==> src/rtl/ctrl_sequencer.sv <==
// ctrl_sequencer: multicycle instruction sequencer between the instruction source,
// the register file and the ALU.
// Build option: define CTRL_SATURATE_EN to clamp the write data on signed overflow;
// without it the ALU result is written back as-is (wrap).
//
// state       | meaning
// ------------+-------------------------------------------------------------
// S_IDLE      | ready for an instruction, read addresses driven on transfer
// S_DECODE    | register file read in flight
// S_EXECUTE   | alu_start high, operands captured on exit
// S_WAIT_ALU  | waiting for alu_done, watchdog counting
// S_WRITEBACK | retire pulse, optional write strobe, flags updated
module ctrl_sequencer #(
   parameter int DW          = 16,
   parameter int AW          = 4,
   parameter int OP_W        = 7,
   parameter int ALU_OP_W    = 4,
   parameter int ALU_TIMEOUT = 64
) (
   input  logic                clk,
   input  logic                rst,
   input  logic                instr_valid,
   output logic                instr_ready,
   input  logic [OP_W-1:0]     op_code,
   input  logic [AW-1:0]       regsrc1,
   input  logic [AW-1:0]       regsrc2,
   input  logic [AW-1:0]       regdes,
   output logic [AW-1:0]       rd_addr1,
   output logic [AW-1:0]       rd_addr2,
   input  logic [DW-1:0]       rd_data1,
   input  logic [DW-1:0]       rd_data2,
   output logic [DW-1:0]       alu_a,
   output logic [DW-1:0]       alu_b,
   output logic [ALU_OP_W-1:0] alu_op,
   output logic                alu_start,
   input  logic                alu_done,
   input  logic [DW-1:0]       alu_y,
   input  logic                alu_carry,
   input  logic                alu_signov,
   output logic                wr_en,
   output logic [AW-1:0]       wr_addr,
   output logic [DW-1:0]       wr_data,
   output logic                carry_flag,
   output logic                overflow_flag,
   output logic                timeout_err,
   output logic                busy,
   output logic                retire
);

   // Watchdog counts 0..ALU_TIMEOUT-1; with the watchdog disabled it just wraps.
   localparam int WD_W = (ALU_TIMEOUT > 1) ? $clog2(ALU_TIMEOUT) : 1;
   localparam logic [WD_W-1:0] WD_LAST = WD_W'(ALU_TIMEOUT - 1);

   typedef enum logic [2:0] {
      S_IDLE,
      S_DECODE,
      S_EXECUTE,
      S_WAIT_ALU,
      S_WRITEBACK
   } state_t;

   state_t          state;
   logic [OP_W-1:0] op_q;
   logic [AW-1:0]   dest_q;
   logic [WD_W-1:0] wd_cnt;
   logic [DW-1:0]   wb_data;

`ifdef CTRL_SATURATE_EN
   // Clamp toward the sign of operand A when the ALU reports signed overflow.
   always_comb begin
      wb_data = alu_y;
      if (alu_signov) begin
         wb_data = alu_a[DW-1] ? {1'b1, {(DW-1){1'b0}}} : {1'b0, {(DW-1){1'b1}}};
      end
   end
`else
   assign wb_data = alu_y;
`endif

   // Sequencer FSM; every output is a register updated on the state transition.
   always_ff @(posedge clk) begin
      if (rst) begin
         state         <= S_IDLE;
         op_q          <= '0;
         dest_q        <= '0;
         wd_cnt        <= '0;
         instr_ready   <= 1'b1;
         busy          <= 1'b0;
         rd_addr1      <= '0;
         rd_addr2      <= '0;
         alu_a         <= '0;
         alu_b         <= '0;
         alu_op        <= '0;
         alu_start     <= 1'b0;
         wr_en         <= 1'b0;
         wr_addr       <= '0;
         wr_data       <= '0;
         carry_flag    <= 1'b0;
         overflow_flag <= 1'b0;
         timeout_err   <= 1'b0;
         retire        <= 1'b0;
      end else begin
         alu_start <= 1'b0;
         wr_en     <= 1'b0;
         retire    <= 1'b0;
         case (state)
            S_IDLE: begin
               if (instr_valid) begin
                  op_q        <= op_code;
                  dest_q      <= regdes;
                  rd_addr1    <= regsrc1;
                  rd_addr2    <= regsrc2;
                  instr_ready <= 1'b0;
                  busy        <= 1'b1;
                  state       <= S_DECODE;
               end
            end
            S_DECODE: begin
               alu_start <= 1'b1;
               state     <= S_EXECUTE;
            end
            S_EXECUTE: begin
               alu_a  <= rd_data1;
               alu_b  <= rd_data2;
               alu_op <= op_q[ALU_OP_W-1:0];
               wd_cnt <= '0;
               state  <= S_WAIT_ALU;
            end
            S_WAIT_ALU: begin
               if (alu_done) begin
                  retire        <= 1'b1;
                  carry_flag    <= alu_carry;
                  overflow_flag <= alu_signov;
                  if (!op_q[OP_W-1]) begin
                     wr_en   <= 1'b1;
                     wr_addr <= dest_q;
                     wr_data <= wb_data;
                  end
                  state <= S_WRITEBACK;
               end else if ((ALU_TIMEOUT != 0) && (wd_cnt == WD_LAST)) begin
                  timeout_err <= 1'b1;
                  instr_ready <= 1'b1;
                  busy        <= 1'b0;
                  state       <= S_IDLE;
               end else begin
                  wd_cnt <= wd_cnt + WD_W'(1);
               end
            end
            S_WRITEBACK: begin
               instr_ready <= 1'b1;
               busy        <= 1'b0;
               state       <= S_IDLE;
            end
            default: begin
               instr_ready <= 1'b1;
               busy        <= 1'b0;
               state       <= S_IDLE;
            end
         endcase
      end
   end

endmodule
==> config.mk <==
export PLATFORM = asap7
export DESIGN_NAME = ctrl_sequencer
export DESIGN_NICKNAME = d
export VERILOG_FILES = /design/src/rtl/ctrl_sequencer.sv
export SDC_FILE = /design/constraint.sdc
export NUM_CORES = 1
export LEC_CHECK = 0
export ABC_AREA = 1
export BUFFER_PORTS_ARGS = -buffer_cell BUFx2_ASAP7_75t_R
export CELL_PAD_IN_SITES_DETAIL_PLACEMENT = 1
export CELL_PAD_IN_SITES_GLOBAL_PLACEMENT = 1
export CORE_ASPECT_RATIO = 1.2
export CORE_MARGIN = 1
export CORE_UTILIZATION = 40
export CORNER = TC
export DETAILED_ROUTE_END_ITERATION = 7
export PLACE_DENSITY = 0.84
export RECOVER_POWER = 25
export SLEW_MARGIN = 20
export SYNTH_ARGS = -nofsm -noshare
export SYNTH_HDL_FRONTEND = slang
export SYNTH_SLANG_ARGS = --single-unit
==> constraint.sdc <==
# times in ps, capacitances in fF
create_clock -name clk -period 360 [get_ports clk]
set_clock_uncertainty 10 [all_clocks]
set_input_delay 54 -clock clk [delete_from_list [all_inputs] [get_ports clk]]
set_output_delay 54 -clock clk [all_outputs]
set_load 0.5 [all_outputs]
; ---- Yosys cells after proc, flatten, opt, wreduce, memory -nomap -nowiden
; Index checks and enable logic that the tools add are counted.
[totals]
inputBits = 73
word_cells = 63
out_inout_bits = 72
reg_bits = 92
[op_classes]
mux = 18
bitwise_logic = 4
add_sub_neg = 1
n_reduce_logical = 12
n_eq_ne = 9
[op_table]
columns = cell, n
row1 = $mux W6, 2
row2 = $pmux W3 S4, 1
row3 = $pmux W6 S2, 1
row4 = $mux W1, 9
row5 = $mux W3, 3
row6 = $reduce_and A3 Y1, 3
row7 = $ne A2 B2 Y1 const B, 4
row8 = $add A6 B1 Y6 const B, 1
row9 = $eq A3 B2 Y1 const B, 2
row10 = $eq A6 B6 Y1 const B, 1
row11 = $pmux W1 S3, 2
row12 = $reduce_and A2 Y1, 3
row13 = $not A1 Y1, 4
row14 = $reduce_and A4 Y1, 1
row15 = $reduce_or A2 Y1, 2
row16 = $eq A3 B1 Y1 const B, 1
row17 = $logic_not A3 Y1, 1
row18 = $ne A3 B3 Y1 const B, 1
row19 = $reduce_or A3 Y1, 1
row20 = $reduce_bool A2 Y1, 1

; ---- Logic depth before layout (Yosys ltp)
; Gate-level depths: netlist (run 1).
[depth]
depth_word = 4
mapped_depth = 9

; ---- Worst setup path after synthesis (run 1)
; Ideal clock, no wire load.
[synth_path]
path_kind = register -> register
startpoint = reg state[1]
endpoint = reg wr_data[0]
stages_incl_launch_ff = 8
required_ps = 329.3
arrival_ps = 236.0
setup_ps = 20.7
path_slack_ps = 93.3
synth_period_minus_slack_ps = 266.7
cell_sequence = DFFHQNx1 INVx5 NAND2x2 NOR3x2 NAND2x2 BUFx12f OAI21x1 AOI21x1
[synth_via]
elab_chain_cells = 2
[synth_rtl]
columns = item, line
row1 = start: declaration, 62  ; state_t state;
row2 = start signal: assignment, 83  ; state <= S_IDLE;
row3 = start signal: assignment, 115  ; state <= S_DECODE;
row4 = start signal: assignment, 120  ; state <= S_EXECUTE;
row5 = $eq A3 B2 Y1, 106  ; case (state)
row6 = $reduce_and A3 Y1 (no source line), n/a
row7 = end signal: assignment, 137  ; wr_data <= wb_data;
row8 = end: declaration, 42  ; output logic [DW-1:0] wr_data,
; Every way passes these cells.
; A chain may end at the register's enable or synchronous reset.

; ---- Final worst setup path (run 1)
[layout_path]
startpoint = reg state[0]
endpoint = reg op_q[1]
[layout_via]
elab_chain_cells = 2
[layout_rtl]
columns = item, line
row1 = $logic_not A3 Y1, 106
row2 = $reduce_and A2 Y1 (no source line), n/a
row3 = end signal: assignment, 109  ; op_q <= op_code;
row4 = end: declaration, 63  ; logic [OP_W-1:0] op_q;
; Every way passes these cells.

==> results of run 1 <==
[Yosys cell counts, drive strengths merged (5+ instances only)]
| cell | count | area share (%) |
|---|---|---|
| BUF | 26 | 4.6 |
| NAND2 | 38 | 6.3 |
| NOR2 | 21 | 3.3 |
| OA21 | 72 | 13 |
| OAI21 | 19 | 3.9 |
| AND3 | 5 | 0.77 |
| AOI21 | 30 | 6.1 |
| INV | 85 | 6.6 |
| OA211 | 17 | 3.5 |
| DFFHQN | 90 | 46 |
| AO21 | 5 | 0.77 |
[registers in the layout, summed over array words and instances, names as in the netlist]
signal	flops
dest_q	4
busy	1
alu_start	1
retire	1
overflow_flag	1
wr_addr	4
state	3
alu_a	16
wr_en	1
instr_ready	1
wr_data	16
rd_addr2	4
timeout_err	1
carry_flag	1
alu_op	4
wd_cnt	6
rd_addr1	4
op_q	5
alu_b	16
[area by class of cell]
| class | instances | area, um2 |
|---|---|---|
| flip-flops and latches | 90 | 26.24 |
| clock buffers | 13 | 1.793 |
| multi-input cells | 227 | 24.45 |
| repair buffers | 197 | 14.64 |
| clock inverters | 3 | 0.4957 |
| inverters | 85 | 3.805 |
| fillers | 1015 | 66.44 |
| well taps | 96 | 2.799 |
[cells by family after synthesis]
kind of cell	share of synthesized area, %
flip-flops	45.93
AND/OR/NAND/NOR	13.65
buffers and inverters	11.28
AO/OA/AOI/OAI	28.58
XOR/XNOR	0.5614
[per-layer routing]
layer	share of wire, %	vias to the layer above	global-route usage [%]	routed length, um
M7	0	-	0	0
M6	0	0	0	0
M5	4.6	0	3.696	62
M4	11	66	4.030	155
M3	48	240	17.30	650
M2	36	2182	17.26	490
M1	-	1723	-	-
[worst paths after layout]
kind / startpoint / to / slack, ps / cells after the start
worst max-delay path: state[0]$_SDFFE_PP0P_ / op_q[1]$_SDFFE_PP0P_ / 51 / 4
worst min-delay path: op_code[3] / op_q[3]$_SDFFE_PP0P_ / 6 / 2
worst max register to register: state[0]$_SDFFE_PP0P_ / op_q[1]$_SDFFE_PP0P_ / 51 / 4
worst min register to register: alu_op[1]$_SDFFE_PP0P_ / alu_op[1]$_SDFFE_PP0P_ / 43 / 1
[report_power, final]
group	switching (uW)	internal [uW]
clock network	106	99.3
logic	81.5	87.6
registers	15.7	339
[per-stage QoR]
stage | instances | hold WS [ps] | area, um2
2_1_floorplan | 428 | 41.31 | 57.14
3_5_place_dp | 647 | 43.26 | 68.44
3_3_place_gp | 647 | 42.75 | 68.44
5_1_grt | 711 | 1.393 | 74.23
4_1_cts | 711 | 3.683 | 74.23
6_report | 711 | 5.835 | 74.23
[what timing repair did]
item,in CTS,in global routing
endpoints found under the hold margin,48,0
setup buffers,0,0
hold buffers,48,0
==> qor.csv, run 1 <==
stage,metric,value,unit
status,status,"finished, final reports clean",
synthesis,per-instance average area after synthesis,0.1335,um2
timing,max-slew violation count,0,
setup_path,CP endpoint kind,flip-flop,
setup_path,series of cell instances along the critical path,"NAND2x2, NOR2x2, NAND2x2, OA211x2",
place,count of input and output buffers,142,
drt,routed wire length per instance,1.910,um
setup_path,crit path max-delay cell type,DFFHQNx1,
clocking,total clock buffers created by CTS,9,
synthesis,number of cells produced by synthesis,428,
timing,PnR worst setup slack,51.07,ps
final_layout,"top library cells by usage in the layout, fill and taps aside","190 x BUFx2, 90 x DFFHQNx1, 82 x INVx1",
clocking,H-tree depth reported by CTS,3,
synthesis,warnings from Yosys,1,
drt,# DRC,0,
drt,DRC marker count from the first detailed-route iteration,73,
synthesis,flop and latch count out of synthesis,90,
global_routing,wire length of the first global-routing pass,2164,um
global_routing,remaining global-route overflow,0,
timing,maximum clock rate,3.237,GHz
timing,Total Neg Setup Slack,0,ps
synthesis,async set-reset flop share out of synthesis,0,%
synthesis,sequential fraction of the synthesis area,45.93,%
drt,final wirelength,1358,um
setup_path,top cell family by delay on the critical path,simple AND/OR/NAND/NOR gates,
final_layout,antenna cells,0,
clocking,clk buf depth,2,
power,Max rail drop VDD,5955,uV
power,PnR Total Power,728.9,uW
die,die area,194.8,um2
timing,post-layout min period,308.9,ps
synthesis,number of distinct library cells after synthesis,29,
worst_hold_path,class of the tightest hold or removal check,primary input to flip-flop,
clocking,TritonCTS clock tree,built,
drt,Detail Route Antenna Nets,0,
final_layout,synthesis-to-finish area growth,29.91,%
die,die width,12.91,um
global_routing,maximum number of pins on one net before global-route repair,39,
place,worst slack after detailed placement,52.68,ps
die,Die Y-Extent,15.09,um
setup_path,combined buffer and inverter count along the critical path,0,
synthesis,Main synth FF type,DFFHQNx1,
drt,via count of the routed design,4211,
global_routing,vias in the first global route,4414,
setup_path,biggest fanout along the worst timing path,34,
clocking,Root Buffer,BUFx4,
setup_path,CP max stage delay,90,ps
die,Core Box Area,140.7,um2
clocking,# clock sinks,90,
setup_path,worst setup path category,flip-flop to flip-flop,
clocking,"Gates resized, CTS repair",0,
power,total power per unit cell area,9819,nW/um2
final_layout,NumNets Final,683,
setup_path,Most common cell on crit path,NAND2x2,
final_layout,fraction of the core area covered by cells at the end of the flow,52.77,%
place,Post-DP HPWL,941.3,um
global_routing,overall track demand over capacity in global routing,8.636,%
timing,Rel. slew slack,50.51,%
setup_path,startpoint kind of the worst setup timing path,flip-flop,
synthesis,Synth Net Count,501,
drt,Vias/cell,5.923,
timing,Final Hold Vio Count,0,
die,initial cell density of the core,40.62,%
final_layout,fraction of layout cells with a size suffix above 1,51.71,%
clocking,Clock Pin Slew Worst Setup and Hold Paths,29,ps
drt,total iterations of the first detailed-routing run,4,
timing,Least-Margin Pin Slew,158.4,ps
synthesis,post-synthesis instance area,57.14,um2
die,total number of placement rows,48,
setup_path,CP arrival,351,ps
run,maximum capacitance violations,0,
setup_path,data required time of the worst path,402,ps
power,leakage power summed over all cells,0.06786,uW
timing,Final Setup Violations,0,
clocking,worst-skew pair later-pin latency,66,ps
timing,unrepaired setup endpoints after global routing,false,
place,RePlAce Congestion,0.5367,
final_layout,most common library cell in the layout ignoring fill and taps,BUFx2,
timing,final cycle utilization of the critical path,85.81,%
die,I/O pins,145,
No activity file was read; power rests on OpenSTA's default activity.
==> inputs of run 2 (changes only) <==
- BUFFER_PORTS_ARGS: -buffer_cell BUFx2_ASAP7_75t_R -> -buffer_cell BUFx4_ASAP7_75t_R
- CORE_UTILIZATION: 40 -> 35
- PLACE_DENSITY: 0.84 -> 0.75
- TNS_END_PERCENT: not set -> 5
==> run 2 against run 1 <==
Net effect:
- count of clock-buffer cells in the layout down 1
- flip-flop and latch count unchanged
- routed wire length shrank 4.9%
- clock power shrank 7%
- fmax rose by 2.6%
- worst setup slack better by 7.9 ps
- register-to-register slack improved by 8 ps
- combinational power grew 10%
- utilization is 4.5 points lower
- largest power group unchanged
- highest routed layer unchanged
==> qor.csv, run 2 (synthesis gave the netlist of run 1 again) <==
stage,metric,value,unit,change
final_layout,fraction of layout cells with a size suffix above 1,50.33,%,was 51.71%
final_layout,synthesis-to-finish area growth,34.93,%,was 29.91%
final_layout,registers with the highest flip-flop counts,"alu_a: 16 flops, alu_b: 16 flops, wr_data: 16 flops",,unchanged
die,Die Y-Extent,16.00,um,was 15.09 um
clocking,TritonCTS clock tree,built,,unchanged
worst_hold_path,class of the tightest hold or removal check,primary input to flip-flop,,unchanged
setup_path,combined buffer and inverter count along the critical path,1,,was 0
timing,unrepaired setup endpoints after global routing,false,,unchanged
global_routing,overall track demand over capacity in global routing,7.191,%,was 8.636%
setup_path,biggest fanout along the worst timing path,36,,was 34
final_layout,antenna cells,0,,unchanged
final_layout,"top library cells by usage in the layout, fill and taps aside","151 x BUFx4, 90 x DFFHQNx1, 82 x INVx1",,"was 190 x BUFx2, 90 x DFFHQNx1, 82 x INVx1"
final_layout,NumNets Final,666,,was 683
clocking,total clock buffers created by CTS,9,,unchanged
die,Core Box Area,159.9,um2,was 140.7 um2
worst_hold_path,Hold Path Depth,3,,was 2
place,Post-DP HPWL,950.1,um,was 941.3 um
power,Max rail drop VDD,2522,uV,was 5955 uV
power,total power per unit cell area,9485,nW/um2,was 9819 nW/um2
setup_path,top cell family by delay on the critical path,flip-flops,,was simple AND/OR/NAND/NOR gates
timing,Least-Margin Pin Slew,113.3,ps,was 158.4 ps
timing,final cycle utilization of the critical path,83.62,%,was 85.81%
clocking,Root Buffer,BUFx4,,unchanged
die,total number of placement rows,51,,was 48
global_routing,maximum number of pins on one net before global-route repair,39,,unchanged
global_routing,vias in the first global route,4137,,was 4414
setup_path,startpoint kind of the worst setup timing path,flip-flop,,unchanged
drt,# DRC,0,,unchanged
setup_path,series of cell instances along the critical path,"NAND2x2, NOR2x1, BUFx3, OA21x2, OA21x2",,"was NAND2x2, NOR2x2, NAND2x2, OA211x2"
drt,routed wire length per instance,1.846,um,was 1.910 um
setup_path,Reg2Reg Depth,5,,was 4
setup_path,Levels on crit path,5,,was 4
drt,Vias/cell,5.901,,was 5.923
drt,via count of the routed design,4131,,was 4211
drt,Detail Route Antenna Nets,0,,unchanged
timing,Final Setup Violations,0,,unchanged
setup_path,data required time of the worst path,404,ps,was 402 ps
setup_path,Most common cell on crit path,OA21x2,,was NAND2x2
die,die width,13.66,um,was 12.91 um
drt,total iterations of the first detailed-routing run,2,,was 4
final_layout,most common library cell in the layout ignoring fill and taps,BUFx4,,was BUFx2
clocking,H-tree depth reported by CTS,3,,unchanged
global_routing,remaining global-route overflow,0,,unchanged
setup_path,CP arrival,345,ps,was 351 ps
power,leakage power summed over all cells,0.07576,uW,was 0.06786 uW
drt,final wirelength,1292,um,was 1358 um
global_routing,wire length of the first global-routing pass,2005,um,was 2164 um
place,count of input and output buffers,142,,unchanged
timing,Total Neg Setup Slack,0,ps,unchanged
timing,Final Hold Vio Count,0,,unchanged
die,I/O pins,145,,unchanged
setup_path,CP endpoint kind,flip-flop,,unchanged
timing,maximum clock rate,3.322,GHz,was 3.237 GHz
timing,worst-case hold slack,3.790,ps,was 5.835 ps
timing,Rel. slew slack,64.60,%,was 50.51%
die,initial cell density of the core,35.74,%,was 40.62%
place,RePlAce Congestion,0.5567,,was 0.5367
setup_path,crit path max-delay cell type,DFFHQNx1,,unchanged
timing,post-layout min period,301.0,ps,was 308.9 ps
clocking,worst-skew pair later-pin latency,65,ps,was 66 ps
clocking,Clock Pin Slew Worst Setup and Hold Paths,28,ps,was 29 ps
clocking,setup repair bufs after CTS,0,,unchanged
clocking,"Gates resized, CTS repair",0,,unchanged
die,die area,218.6,um2,was 194.8 um2
run,maximum capacitance violations,0,,unchanged
setup_path,worst setup path category,flip-flop to flip-flop,,unchanged
clocking,clk buf depth,2,,unchanged
clocking,# clock sinks,90,,unchanged
setup_path,"setup slack, reg-to-reg",59,ps,was 51 ps
drt,DRC marker count from the first detailed-route iteration,49,,was 73
setup_path,CP max stage delay,92,ps,was 90 ps
timing,max-slew violation count,0,,unchanged
status,status,"finished, final reports clean",,unchanged
run 2: cell count changes in the layout (fill, tap and decap cells not counted), sizes merged:
cell  delta
BUF     -18
INV      +1
run 2: area by class of cell:
| cell class | count | area, um2 |
|---|---|---|
| sequential | 90 | 26.24 |
| multi-input combinational | 227 | 24.45 |
| clock buffer | 12 | 1.502 |
| clock inverter | 4 | 0.5978 |
| tap | 102 | 2.974 |
| inverter | 85 | 3.805 |
| timing repair buffer | 180 | 17.53 |
| fill | 1069 | 82.77 |
run 2: per-layer routing:
| metal | vias up | track usage [%] | routed length, um |
|---|---|---|---|
| M1 | 1689 | - | - |
| M2 | 2166 | 14.99 | 486 |
| M3 | 217 | 13.36 | 582 |
| M4 | 59 | 4.080 | 163 |
| M5 | 0 | 3.093 | 61 |
| M6 | 0 | 0 | 0 |
| M7 | - | 0 | 0 |
run 2: worst paths after layout:
path / startpoint / endpoint
setup / recovery: state[0]$_SDFFE_PP0P_ / alu_b[15]$_SDFFE_PP0P_
hold / removal: alu_y[1] / wr_data[1]$_SDFFE_PP0P_
setup reg to reg: state[0]$_SDFFE_PP0P_ / alu_b[15]$_SDFFE_PP0P_
hold reg to reg: alu_op[0]$_SDFFE_PP0P_ / alu_op[0]$_SDFFE_PP0P_
run 2: per-stage QoR:
step / cell area (um2) / std cells / power, uW / setup slack (ps) / utilization (%)
2_1_floorplan: 57.14 / 428 / 481.8 / 93.30 / -
3_3_place_gp: 72.67 / 652 / 546.0 / 66.90 / 45.45
3_5_place_dp: 72.67 / 652 / 548.5 / 62.74 / 45.45
4_1_cts: 74.77 / 668 / 732.4 / 63.14 / 46.77
5_1_grt: 77.10 / 700 / 756.2 / 49.70 / 48.23
6_report: 77.10 / 700 / 731.3 / 58.98 / 48.23
run 2: worst reg2reg max path, stage by stage (launching register included):
cell	delay [ps]
DFFHQNx1	92
NAND2x2	32
NOR2x1	30
BUFx3	55
OA21x2	50
OA21x2	21
run 2: report_power, final:
| part | switching [uW] | internal (uW) | total, uW |
|---|---|---|---|
| combinational | 79.6 | 106 | 186 |
| clock | 107 | 84.8 | 191 |
| sequential | 15.5 | 339 | 354 |
run 2: timing repair:
action | in CTS | in global routing
setup endpoints to repair | 0 | 0
hold endpoints to repair | 0 | 32
hold buffers | 0 | 32
